`config.mk`:
```
export PLATFORM = asap7
export DESIGN_NAME = countup_checker_mc
export DESIGN_NICKNAME = d
export VERILOG_FILES = /design/src/rtl/countup_checker_mc.sv
export SDC_FILE = /design/constraint.sdc
export NUM_CORES = 1
export LEC_CHECK = 0
export BUFFER_PORTS_ARGS = -buffer_cell BUFx2_ASAP7_75t_R
export CORE_UTILIZATION = 35
export CORNER = TC
export CTS_CLUSTER_DIAMETER = 8
export CTS_CLUSTER_SIZE = 30
export DETAILED_ROUTE_END_ITERATION = 12
export HOLD_SLACK_MARGIN = 15.0
export PLACE_DENSITY = 0.57
export SETUP_SLACK_MARGIN = 30.0
export SKIP_CTS_REPAIR_TIMING = 1
export SLEW_MARGIN = 20
export SYNTH_ARGS = -nofsm -noshare
export SYNTH_HDL_FRONTEND = slang
export SYNTH_SLANG_ARGS = --single-unit
```
`constraint.sdc`:
```
# times in ps, capacitances in fF
create_clock -name clk -period 538 [get_ports clk]
set_input_delay 107.6 -clock clk [delete_from_list [all_inputs] [get_ports clk]]
set_output_delay 107.6 -clock clk [all_outputs]
set_load 2 [all_outputs]
```
`src/rtl/countup_checker_mc.sv`:
```
// Multi-channel count-up sequence checker: each channel tracks an expected value,
// latches the first bad sample, counts errors and raises a maskable irq; RBCP register access.
module countup_checker_mc #(
  parameter int          N_CH        = 4,
  parameter int          DATA_WIDTH  = 16,
  parameter logic [31:0] RBCP_OFFSET = 32'h1500_0000
) (
  input  logic                         clk,
  input  logic                         rst,
  input  logic [N_CH*DATA_WIDTH-1:0]   data,
  input  logic [N_CH-1:0]              valid,
  output logic                         irq,
  input  logic                         rbcp_we,
  input  logic                         rbcp_re,
  input  logic [31:0]                  rbcp_addr,
  input  logic [7:0]                   rbcp_wd,
  output logic                         rbcp_ack,
  output logic [7:0]                   rbcp_rd
);
  localparam int DW = DATA_WIDTH;

  logic [N_CH-1:0][DW-1:0] exp_q, exp_d, cap_q, cap_d;
  logic [N_CH-1:0][15:0]   err_q, err_d;
  logic [N_CH-1:0]         flag_q, flag_d, en_q, en_d, rsy_q, rsy_d, mask_q, mask_d;
  logic                    irq_q, ack_q;
  logic [7:0]              rd_q, rd_d;

  logic       sel, glb_f0, glb_f1;
  logic [3:0] a_ch, a_reg;
  logic       unused_wd;

  assign sel       = (rbcp_addr[31:8] == RBCP_OFFSET[31:8]);
  assign a_ch      = rbcp_addr[7:4];
  assign a_reg     = rbcp_addr[3:0];
  assign glb_f0    = (rbcp_addr[7:0] == 8'hF0);
  assign glb_f1    = (rbcp_addr[7:0] == 8'hF1);
  assign unused_wd = ^rbcp_wd;

  always_comb begin : chan_next
    logic [DW-1:0] smp;
    logic          cmp;
    logic          wr0;
    smp    = '0;
    cmp    = 1'b0;
    wr0    = 1'b0;
    exp_d  = exp_q;
    cap_d  = cap_q;
    err_d  = err_q;
    flag_d = flag_q;
    en_d   = en_q;
    rsy_d  = rsy_q;
    mask_d = mask_q;
    for (int i = 0; i < N_CH; i++) begin
      smp = data[i*DW +: DW];
      cmp = valid[i] & en_q[i] & (~flag_q[i] | rsy_q[i]);
      wr0 = rbcp_we & sel & (a_ch == 4'(i)) & (a_reg == 4'd0);
      if (cmp) begin
        if (smp == exp_q[i]) begin
          exp_d[i] = exp_q[i] + DW'(1);
        end else begin
          if (!flag_q[i]) begin
            cap_d[i]  = smp;
            flag_d[i] = 1'b1;
          end
          if (err_q[i] != 16'hFFFF) err_d[i] = err_q[i] + 16'd1;
          // Without resync the expected value freezes; the set flag stops further compares.
          if (rsy_q[i]) exp_d[i] = smp + DW'(1);
        end
      end
      if (wr0) begin
        en_d[i]  = rbcp_wd[1];
        rsy_d[i] = rbcp_wd[2];
        if (rbcp_wd[0]) begin
          flag_d[i] = 1'b0;
          err_d[i]  = '0;
          cap_d[i]  = '0;
          exp_d[i]  = smp + DW'(1);
        end
      end
    end
    if (rbcp_we & sel & glb_f0) mask_d = rbcp_wd[N_CH-1:0];
  end

  always_comb begin : rd_next
    logic [31:0] e32, c32;
    e32  = '0;
    c32  = '0;
    rd_d = '0;
    if (sel & rbcp_re) begin
      if (glb_f0) begin
        rd_d = 8'(mask_q);
      end else if (glb_f1) begin
        rd_d = 8'(flag_q);
      end else begin
        for (int i = 0; i < N_CH; i++) begin
          if (a_ch == 4'(i)) begin
            e32 = 32'(exp_q[i]);
            c32 = 32'(cap_q[i]);
            case (a_reg)
              4'h0:    rd_d = {5'b0, rsy_q[i], en_q[i], flag_q[i]};
              4'h1:    rd_d = e32[7:0];
              4'h2:    rd_d = e32[15:8];
              4'h3:    rd_d = e32[23:16];
              4'h4:    rd_d = e32[31:24];
              4'h5:    rd_d = c32[7:0];
              4'h6:    rd_d = c32[15:8];
              4'h7:    rd_d = c32[23:16];
              4'h8:    rd_d = c32[31:24];
              4'h9:    rd_d = err_q[i][7:0];
              4'hA:    rd_d = err_q[i][15:8];
              default: rd_d = '0;
            endcase
          end
        end
      end
    end
  end

  always_ff @(posedge clk) begin
    if (rst) begin
      exp_q  <= '0;
      cap_q  <= '0;
      err_q  <= '0;
      flag_q <= '0;
      en_q   <= '1;
      rsy_q  <= '0;
      mask_q <= '1;
      irq_q  <= 1'b0;
      ack_q  <= 1'b0;
      rd_q   <= '0;
    end else begin
      exp_q  <= exp_d;
      cap_q  <= cap_d;
      err_q  <= err_d;
      flag_q <= flag_d;
      en_q   <= en_d;
      rsy_q  <= rsy_d;
      mask_q <= mask_d;
      irq_q  <= |(flag_q & mask_q);
      ack_q  <= sel & (rbcp_we | rbcp_re);
      rd_q   <= rd_d;
    end
  end

  assign irq      = irq_q;
  assign rbcp_ack = ack_q;
  assign rbcp_rd  = rd_q;
endmodule

```
* Yosys cells after proc, flatten, opt, wreduce, memory -nomap -nowiden *
Index checks and enable logic that the tools add are counted.

operators by class
  add/sub/neg operators = 12
  equal/unequal tests = 20
  muxes and demuxes = 86
  bitwise operators = 31
  reduce and logical (&&, ||, !) cells = 5

operators by type and width
  cell                   number
  $mux 16                60
  $pmux 8 s7             4
  $add 16x1->16 const B  12
  $eq 16x16->1           4
  $ne 16x16->1 const B   4
  $mux 8                 4
  $eq 24x21->1 const B   1
  $and 1x1->1            20
  $eq 8x8->1 const B     2
  $mux 1                 16
  $eq 4x2->1 const B     3
  $eq 4x1->1 const B     2
  $eq 4x3->1 const B     2
  $eq 4x4->1 const B     2
  $logic_not 4->1        2
  $mux 4                 2
  $reduce_or 4->1        2
  $not 1->1              5
  $or 1x1->1             5
  $and 4x4->4            1
  $reduce_or 2->1        1

storage, ports and cells
  register bits = 218
  input port bits = 112
  output and inout port bits = 10
  logic and storage cells = 180

* Longest topological paths before layout *
Gate-level depths: netlist of the first run.

  word-level depth = 8
  depth in mapped cells = 10
  gate-level depth less buffers = 7

* Worst setup path after synthesis of the first run *
OpenSTA, ideal clock, no wires.

  path kind = in2reg
  start = in data[52]
  end = reg exp_q[56] (netlist name)
  setup time = 21.5 ps
  arrival time = 404.4 ps
  setup slack = 112.1 ps
  cell stages on the path = 10
  cells stage by stage = BUFx2 -> XNOR2x2 -> OR4x1 -> OR5x1 -> BUFx2 -> OR2x2 -> BUFx2 -> AND2x2 -> AO222x2 -> OAI22x1

between the ends
  cells in the longest elaborated chain, start to end = 6
  elaborated cells between the ends (all ways) = 7

RTL lines
  item                  line    text
  start, declared       10      input logic [N_CH*DATA_WIDTH-1:0] data,
  $add 16x1->16         67, 77
  $mux 16               67      if (rsy_q[i]) exp_d[i] = smp + DW'(1);
  $mux 16               58      if (smp == exp_q[i]) begin
  $mux 16               57      if (cmp) begin
  $mux 16               73      if (rbcp_wd[0]) begin
  $mux 16 (*)           70      if (wr0) begin
  end signal, assigned  132     exp_q <= exp_d;
  end, declared         22      logic [N_CH-1:0][DW-1:0] exp_q, exp_d, cap_q, cap_d;

Mark *: on every way between the ends. The rest lies on a longest branch, timed or not.
A chain may end at the register's enable or synchronous reset.

* Final worst setup path of the first run *
  start = reg exp_q[16] (netlist name)
  end = reg exp_q[31] (netlist name)

between the ends
  cells in the longest elaborated chain, start to end = 5
  elaborated cells between the ends (all ways) = 6

RTL lines
  item                                                  line
  $add 16x1->16 / $eq 16x16->1 (equally long branches)  59, 58
  $mux 16 (*)                                           58
  $mux 16 (*)                                           57
  $mux 16                                               73
  $mux 16 (*)                                           70

Marks and branches as above.

==> metrics.md, run 1 <==
| Metric | Value |
|---|---|
| Status | completed |
| Worst path required time | just over 600 ps |
| Tightest Pin Transition | roughly 150 ps |
| Worst setup path class | flip-flop to flip-flop |
| Routed Antenna Nets | 0 |
| FMAX | 2.335 GHz |
| Post-layout util | between 30% and 40% |
| Via density | 9.135 |
| Tot GR Track Use | between 10 and 15% |
| Cells after Synth | about 1700 |
| Cell Area, Synth | 219.3 um^2 |
| CTS clk-pin slew, worst paths | between 15 and 20 ps |
| Worst clock skew | 9.404 ps |
| Post-Layout Inst Area | between 200 and 250 um^2 |
| Synth Area per Inst | about 0.13 um^2 |
| Type of origin of the critical path | flip-flop |
| Final max-slew violation count | 0 |
| Worst-Skew Late Latency | 93 ps |
| Max capacitance violation total | 0 |
| PortBufs | 117 |
| Hold depth | 2 |
| Final net count | 1857 |
| Die Wd | 27.03 um |
| Area Overhead vs Synth | 8.238% |
| Num Clock Sinks | around 220 |
| R2R Setup Slk | approximately 110 ps |
| Synthesis warning total | 1 |
| Vias in the first global route | between 15000 and 20000 |
| Unrepaired setup endpoints after global routing | no |
| DR iter-0 viols | between 400 and 500 |
| Top cells by count, synth | DFFHQNx1 (218), NAND2x1 (145), OA211x2 (125), BUFx2 (122), OR3x1 (104) |
| Final Cycle Share | around four fifths |
| Top-count cell post-synth | DFFHQNx1 |
| H-tree Lvls | 1 |
| Switching power total | approximately 0.00033 W |
| Seq/Total Area, Yosys | between 20% and 30% |
| Leak pwr | between 200 and 250 nW |
| Share of flip-flops with an asynchronous set or reset | 0% |
| Final min period | between 400 and 500 ps |
| CP max FO | 8 |
| CTS tree | done |
| Combinational group share of total power | 11.6% |
| Mapped Nets | ~1800 |
| Sw frac | a little over a quarter |
| Total number of vias | between 15000 and 20000 |
| Largest net degree at the start of global routing | 50 |
| Largest area contributor in the netlist | DFFHQNx1 |
| CTS buffer count | 21 |
| Hold slack final | 47.65 ps |
| WL final | about 6400 um |
| Share of post-route cells with drive strength above 1 | 37.86% |
| Bufs on Longest Clock Path | 3 |
| PwrDens | ~5300 mW/mm^2 |
| Final TNS setup | 0 ps |
| Sequential Power Share | roughly two fifths |
| Placement Cell Area | ~230 um^2 |
| Crit path DAT | 500 ps |
| Cell internal pwr | between 0.0009 and 0.001 W |
| Register bit count reported by yosys | roughly 220 |
| Rows | 92 |
| Crit path capture type | flip-flop |
| Yosys cell types | 39 |
| Rel. slew slack | 53.65% |
| Io pins | between 100 and 150 |
| Drt wl/cell | approximately 3.3 um |
| Antenna Cells | 0 |
| Reg2reg end | exp_q[31]$_SDFF_PP0_ |
| Hpwl dp | roughly 4700 um |
| Main synth FF type | DFFHQNx1 |
| Core footprint | a little over 600 um^2 |
| Global-route wire length before repair | roughly 9200 um |
| First drt pass iteration count | 4 |
| Gr ovfl total | 0 |
| Clock root buffer | BUFx8 |
| Hold path startpoint | data[0] |
| # DRC | 0 |
| Initial Util | a little over a third |
| RR Startpoint | exp_q[16]$_SDFF_PP0_ |
| Clock power share | roughly 47% |
| Post-synth top area share | 28.99% |
| Worst Hold Class | input pin to flip-flop |
| Die Area | approximately 730 um^2 |
| Maximum vdd drop | 2117 uV |
| R2R cell count | 7 |
| Top cells by area, synth | DFFHQNx1 (29%), XNOR2x2 (6.7%), OA211x2 (6.6%) |
| Die height | roughly 27 um |
| GP Congestion | just under 0.6 |
| Final hold violation count | 0 |
| Worst Hold End | exp_q[0]$_SDFF_PP0_ |
| Final setup violation count | 0 |
worst max-delay path, stage by stage, from the launching register on:
cell,delay (ps)
DFFHQNx1,77
OR4x2,61
OR4x2,62
OR4x1,66
OR4x1,50
OR4x1,38
OA211x2,37
AOI211x1,15
placed cells by master, fill, tap and decap left out, drive strengths merged, types with 8 or more instances in the layout:
cell and instances:
OA211 125, NAND2 145, AO32 21, INV 98, OR4 96, DFFHQN 218, AND2 48, AND3 81
AND5 12, AO21 99, OAI21 42, OA222 67, AOI21 31, AND4 30, XNOR2 91, AOI221 16
NOR2 50, XOR2 45, AOI211 8, BUF 171, OR3 104, OR2 54, OA21 38, OR5 21
flip-flops by register name, summed over array words and instances, names as in the netlist, 4 cells and up:
register and count:
exp_q 64, rbcp_rd 8, mask_q 4, cap_q 64
en_q 4, err_q 64, flag_q 4, rsy_q 4
power groups by stage:
stage	clock (W)	combinational, W	sequential, W
2_1_floorplan	0	0.000109	0.000526
3_3_place_gp	0	0.000143	0.000529
3_5_place_dp	0	0.000144	0.000529
4_1_cts	0.000590	0.000144	0.000515
5_1_grt	0.000606	0.000151	0.000515
6_report	0.000587	0.000145	0.000515
cell type report:
type	count	area (um^2)
Inverter	92	4.024
Sequential cell	218	63.57
Timing Repair Buffer	145	11.15
Tap cell	184	5.365
Clock buffer	26	8.252
Fill cell	2921	383.7
Multi-Input combinational cell	1267	142.5
Clock inverter	11	2.508
cells by family after synthesis:
family	count (synthesis)	share of synthesized area, %
flip-flops	218	28.99
buffers and inverters	217	6.038
AO/OA/AOI/OAI	480	27.42
AND/OR/NAND/NOR	651	27.60
XOR/XNOR	136	9.947
stage by stage:
stage | instances | power, W | setup WS (ps)
detailed placement | 1906 | 0.0006731 | 51.33
global route | 1943 | 0.001272 | 108.5
global placement | 1906 | 0.0006723 | 54.26
floorplan | 1702 | 0.0006348 | 112.1
CTS | 1943 | 0.001250 | 114.8
finish | 1943 | 0.001248 | 109.7
layer usage:
layer | global-route usage, % | vias up | wire length, um
M5 | 1.993 | 2 | 180
M3 | 20.16 | 1216 | 3075
M4 | 2.240 | 150 | 631
M7 | 0 | - | 0
M1 | - | 6465 | -
M6 | 0 | 0 | 0
M2 | 24.17 | 9917 | 2479
worst max path at each step:
stage | cells past startpoint | slack, ps | end | start
6_report | 7 | 110 | exp_q[31]$_SDFF_PP0_ | exp_q[16]$_SDFF_PP0_
2_1_floorplan | 10 | 112 | exp_q[56]$_SDFF_PP0_ | data[52]
3_5_place_dp | 7 | 51 | cap_q[4]$_SDFF_PP0_ | rbcp_addr[21]
5_1_grt | 7 | 109 | exp_q[31]$_SDFF_PP0_ | exp_q[16]$_SDFF_PP0_
3_3_place_gp | 7 | 54 | cap_q[1]$_SDFF_PP0_ | rbcp_addr[21]
4_1_cts | 7 | 115 | exp_q[31]$_SDFF_PP0_ | exp_q[16]$_SDFF_PP0_
(Power assumes the default switching activity.)
==> run 2: changes to the inputs <==
- clock period: 538 -> 425 ps (I/O delays scaled with it)
==> run 2 against run 1 <==
Against the previous run: global-route usage is 0.23 points higher; first-iteration DRC count is 1.8% higher; critical endpoint unchanged; critical path type unchanged; largest cell class unchanged; design area is 3.9% higher; non-clock buffer count is 73 higher.
==> metrics.md, run 2 (same netlist as run 1, synthesis figures left out) <==
| Metric | Value |
|---|---|
| Status | completed |
| R2R cell count | 7 |
| Worst-Skew Late Latency | roughly 97 ps |
| Routed Antenna Nets | 0 |
| Worst path required time | ~500 ps |
| Worst Hold Class | input pin to flip-flop |
| Hpwl dp | 4796 um |
| Core footprint | roughly 620 um^2 |
| Commonest non-fill, non-tap cells in the layout | DFFHQNx1 (218), NAND2x1 (145), OA211x2 (125), BUFx2 (118), OR3x1 (104) |
| RR Startpoint | exp_q[18]$_SDFF_PP0_ |
| Crit path DAT | roughly 460 ps |
| Hold depth | 2 |
| Type of origin of the critical path | flip-flop |
| Drt wl/cell | between 3 and 4 um |
| Commonest non-fill, non-tap cell in the layout | DFFHQNx1 |
| Final setup violation count | 0 |
| FMAX | about 2.6 GHz |
| First drt pass iteration count | 4 |
| Hold path startpoint | rbcp_we |
| Hold slack final | between 20 and 25 ps |
| Worst setup path class | flip-flop to flip-flop |
| CP Cell Sequence | OR4x2, OR4x2, OR4x1, OR4x1, OR4x1, OA211x2, AOI211x1 |
| Final max-slew violation count | 0 |
| CTS clk-pin slew, worst paths | ~16 ps |
| Reg2reg end | exp_q[31]$_SDFF_PP0_ |
| Die height | between 20 and 30 um |
| R2R Setup Slk | around 41 ps |
| Global-route wire length before repair | between 9000 and 10000 um |
| Crit path capture type | flip-flop |
| Die Area | roughly 730 um^2 |
| Final TNS setup | 0 ps |
| Via density | ~9.0 |
| Largest regs | cap_q: 64 flops, err_q: 64 flops, exp_q: 64 flops |
| H-tree Lvls | 1 |
| Total number of vias | approximately 18000 |
| Rel. slew slack | around 53% |
| Worst clock skew | 10.22 ps |
| CP max FO | 7 |
| Critical path's most frequent cell | OR4x1 |
| Final min period | about 380 ps |
| DR iter-0 viols | 457 |
| Final hold violation count | 0 |
| Initial Util | between 30% and 40% |
| Peak per-stage delay on the critical path | around 64 ps |
| CTS buffer count | 24 |
| Share of post-route cells with drive strength above 1 | between 40% and 50% |
| CTS tree | done |
| Tot GR Track Use | slightly above 10% |
| Bufs on Longest Clock Path | 3 |
| Unrepaired setup endpoints after global routing | no |
| PortBufs | about 120 |
| Final Cycle Share | between 90% and 100% |
| Gr ovfl total | 0 |
| Crit-path slowest cell | OR4x1 |
| Clock root buffer | BUFx8 |
| Tightest Pin Transition | roughly 150 ps |
| Io pins | 122 |
| Final net count | approximately 1900 |
| Maximum vdd drop | roughly 2900 uV |
| WL final | ~6500 um |
| GP Congestion | between 0.5 and 0.6 |
| Vias in the first global route | 15710 |
| # DRC | 0 |
| Antenna Cells | 0 |
| Die Wd | approximately 27 um |
| Largest net degree at the start of global routing | 57 |
| Max capacitance violation total | 0 |
| PwrDens | ~6600 mW/mm^2 |
| Num Clock Sinks | 218 |
| Rows | 92 |
| Leak pwr | around 230 nW |
| Worst Hold End | rbcp_ack$_SDFF_PP0_ |
| Area Overhead vs Synth | 12.41% |
-- run 2: cell types whose count changed in the layout (fill, tap and decap cells not counted), moves of 2 or more --
cell / change
BUFx16f: +4
BUFx24: -4
BUFx3: +59
BUFx6f: +13
CKINVDCx12: +2
CKINVDCx8: +2
INVx13: +2
INVx8: -3
-- run 2: power breakdown --
part | internal (W) | switching, W | total, W
sequential | 0.000634 | 0.0000183 | 0.000652
combinational | 0.0000922 | 0.000100 | 0.000193
clock | 0.000440 | 0.000348 | 0.000788
-- run 2: worst max path at each step --
stage / from / endpoint / depth (start not counted) / slack, ps
6_report: exp_q[18]$_SDFF_PP0_ / exp_q[31]$_SDFF_PP0_ / 7 / 41
5_1_grt: exp_q[18]$_SDFF_PP0_ / exp_q[31]$_SDFF_PP0_ / 7 / 32
4_1_cts: exp_q[16]$_SDFF_PP0_ / exp_q[31]$_SDFF_PP0_ / 7 / 43
3_5_place_dp: rbcp_addr[21] / cap_q[26]$_SDFF_PP0_ / 7 / 11
3_3_place_gp: rbcp_addr[21] / cap_q[16]$_SDFF_PP0_ / 7 / 13
2_1_floorplan: data[52] / exp_q[56]$_SDFF_PP0_ / 10 / 26
-- run 2: worst max-delay path: cells and delay by family, from the launching register on --
kind | cells | cell delay (ps)
AND/OR/NAND/NOR | 5 | 258
AO/OA/AOI/OAI | 2 | 51
flip-flops | 1 | 53
-- run 2: routing by layer --
metal / part of all wire [%] / wire length, um / vias to the layer above / global-route usage [%]
M1: - / - / 6621 / -
M2: 40 / 2565 / 10160 / 24.93
M3: 47 / 3071 / 1255 / 20.40
M4: 11 / 703 / 122 / 2.778
M5: 2.1 / 138 / 0 / 1.599
M6: 0 / 0 / 0 / 0
M7: 0 / 0 / - / 0
-- run 2: area by class of cell --
| cell class | instances | area, um^2 |
|---|---|---|
| Sequential cell | 218 | 63.57 |
| Tap cell | 184 | 5.365 |
| Inverter | 92 | 4.024 |
| Timing Repair Buffer | 218 | 18.28 |
| Multi-Input combinational cell | 1267 | 142.5 |
| Fill cell | 2947 | 374.6 |
| Clock buffer | 28 | 8.106 |
| Clock inverter | 16 | 4.607 |
-- run 2: metrics by stage --
stage / instances / cell area, um^2 / total power (W) / worst slack, ps / util, %
final: 2023 / 246.5 / 0.001633 / 41.31 / 39.69
after global routing: 2023 / 246.5 / 0.001668 / 31.71 / 39.69
after CTS: 2022 / 246.4 / 0.001637 / 43.03 / 39.68
after detailed placement: 1978 / 233.7 / 0.0008601 / 10.98 / 37.63
after global placement: 1978 / 233.7 / 0.0008594 / 13.12 / 37.63
after floorplan: 1702 / 219.3 / 0.0008036 / 25.84 / -
==> run 3: changes to the inputs <==
- CORE_UTILIZATION: 35 -> 55
- PLACE_DENSITY: 0.57 -> 0.8
==> run 3 against run 2 <==
Against the previous run: first-iteration DRC count is 7.7% higher; sequential power fell by 1%; die area decreased by 34%; critical path type unchanged.
==> metrics.md, run 3 (same netlist as run 1, synthesis figures left out) <==
| Metric | Value |
|---|---|
| Via density | approximately 9.2 |
| Worst-Skew Late Latency | 98 ps |
| Largest net degree at the start of global routing | 37 |
| Routed Antenna Nets | 0 |
| Largest regs | cap_q: 64 flops, err_q: 64 flops, exp_q: 64 flops |
| Clock power share | between 30% and 40% |
| Num Clock Sinks | between 200 and 250 |
| Final TNS setup | 0 ps |
| Slack of the critical path | about 42 ps |
| Critical path's most frequent cell | AO32x1 |
| Post-layout util | about three fifths |
| Type of origin of the critical path | flip-flop |
| Final net count | 1915 |
| Cell internal pwr | approximately 0.00093 W |
| Io pins | between 100 and 150 |
| Drt wl/cell | around 2.9 um |
| Fillers | approximately 1900 |
| Final setup violation count | 0 |
| WL final | approximately 5700 um |
| Crit path DAT | 473 ps |
| Rel. slew slack | ~65% |
| Rows | between 70 and 80 |
| # DRC | 0 |
| Antenna Cells | 0 |
| R2R Setup Slk | 42 ps |
| Unrepaired setup endpoints after global routing | no |
| Vias in the first global route | between 15000 and 20000 |
| PortBufs | about 120 |
| Tot GR Track Use | 13.78% |
| Worst setup path class | flip-flop to flip-flop |
| CP Cell Sequence | XNOR2x2, OR4x1, OR5x1, OA21x2, OR2x2, AO32x1, AO32x1 |
| Die Wd | roughly 22 um |
| Area Overhead vs Synth | 8.371% |
| Crit-path slowest cell | DFFHQNx1 |
| Tightest Pin Transition | 111.2 ps |
| Final max-slew violation count | 0 |
| Commonest non-fill, non-tap cells in the layout | DFFHQNx1 (218), NAND2x1 (145), OA211x2 (125), BUFx2 (120), OR3x1 (104) |
| Crit-path leading delay family | simple AND/OR/NAND/NOR gates |
| First drt pass iteration count | 4 |
| Share of post-route cells with drive strength above 1 | between 30 and 40% |
| H-tree Lvls | 1 |
| CTS tree | done |
| Final Non-Filler Cells | 1960 |
| Worst clock skew | approximately 8.9 ps |
| Die height | ~22 um |
| Cells after DPL | 1925 |
| Final min period | roughly 380 ps |
| Final Cycle Share | roughly nine tenths |
| Maximum vdd drop | roughly 3300 uV |
| Core footprint | 392.7 um^2 |
| Crit path capture type | flip-flop |
| Worst Hold Class | input pin to flip-flop |
| DR iter-0 viols | between 400 and 500 |
| Global-route wire length before repair | about 8600 um |
| Sw frac | between 20 and 30% |
| GP Congestion | 0.6284 |
| Hpwl dp | approximately 4300 um |
| Routed wl M4 | approximately 820 um |
| Total number of vias | between 15000 and 20000 |
| Worst path required time | roughly 520 ps |
| Commonest non-fill, non-tap cell in the layout | DFFHQNx1 |
| Clock root buffer | BUFx4 |
| Crit path buffers/inverters | 0 |
| M2 wire length | 1879 um |
| Die Area | 482.5 um^2 |
| FMAX | around 2.6 GHz |
| Switching power total | approximately 0.00037 W |
| DP Worst Slack | about 13 ps |
| Status | completed |
| Final hold violation count | 0 |
| Bufs on Longest Clock Path | 3 |
| CTS buffer count | 19 |
| Peak per-stage delay on the critical path | about 80 ps |
| Combinational group share of total power | about 15% |
| CP max FO | 9 |
| Leak pwr | between 200 and 250 nW |
| Initial Util | approximately 56% |
| Max capacitance violation total | 0 |
| CTS clk-pin slew, worst paths | 22 ps |
| Gr ovfl total | 0 |
| Sequential Power Share | about half |
| PwrDens | 5463 mW/mm^2 |
| WL M3 | 2851 um |
[run 3: cell types whose count changed in the layout (fill, tap and decap cells not counted), moves of 2 or more]
cell / before / now
BUFx16f: 22 / 0
CKINVDCx8: 2 / 0
CKINVDCx12: 2 / 0
BUFx8: 3 / 16
BUFx10: 2 / 0
BUFx6f: 16 / 14
CKINVDCx6p67: 3 / 0
BUFx4: 0 / 3
BUFx3: 84 / 71
BUFx2: 118 / 120
BUFx24: 0 / 2
[run 3: power by group through the flow]
stage,Sequential (W),Clock [W],Combinational (W)
final,0.000644,0.000465,0.000189
after global routing,0.000645,0.000482,0.000196
after CTS,0.000644,0.000464,0.000187
after detailed placement,0.000669,0,0.000186
after global placement,0.000668,0,0.000184
after floorplan,0.000665,0,0.000138
[run 3: area by class of cell]
type                    instances  area (um^2)  share of cell area (%)
flip-flops and latches        218        63.57                   26.75
inverters                      92        4.024                   1.693
clock buffers                  22        4.097                   1.724
well taps                     146        4.257                   1.792
multi-input cells            1267        142.5                   59.98
repair buffers                205        17.00                   7.154
clock inverters                10        2.158                  0.9081
[run 3: worst register-to-register path, stage by stage, from the launching register on]
cell      delay [ps]
DFFHQNx1          80
XNOR2x2           46
OR4x1             38
OR5x1             65
OA21x2            44
OR2x2             38
AO32x1            36
AO32x1            30
[run 3: metal layers]
metal	share of wire (%)	track usage, %	vias to the layer above
M7	0	0	-
M6	0.035	0	0
M5	3.0	2.401	2
M4	14	4.203	164
M3	50	28.84	1547
M2	33	31.23	9667
M1	-	-	6578
[run 3: path summary, 6_finish.rpt]
| path | startpoint | to | depth (start not counted) |
|---|---|---|---|
| min reg2reg | err_q[63]$_SDFF_PP0_ | err_q[63]$_SDFF_PP0_ | 1 |
| min | data[16] | exp_q[16]$_SDFF_PP0_ | 2 |
| max | exp_q[57]$_SDFF_PP0_ | exp_q[58]$_SDFF_PP0_ | 7 |
| max reg2reg | exp_q[57]$_SDFF_PP0_ | exp_q[58]$_SDFF_PP0_ | 7 |
[run 3: metrics by stage]
stage,cell area (um^2),hold WS [ps],power (W)
after floorplan,219.3,53.27,0.0008036
after global placement,231.2,55.49,0.0008530
after detailed placement,231.2,58.32,0.0008547
after CTS,237.4,10.17,0.001295
after global routing,237.6,16.67,0.001322
final,237.6,21.22,0.001298
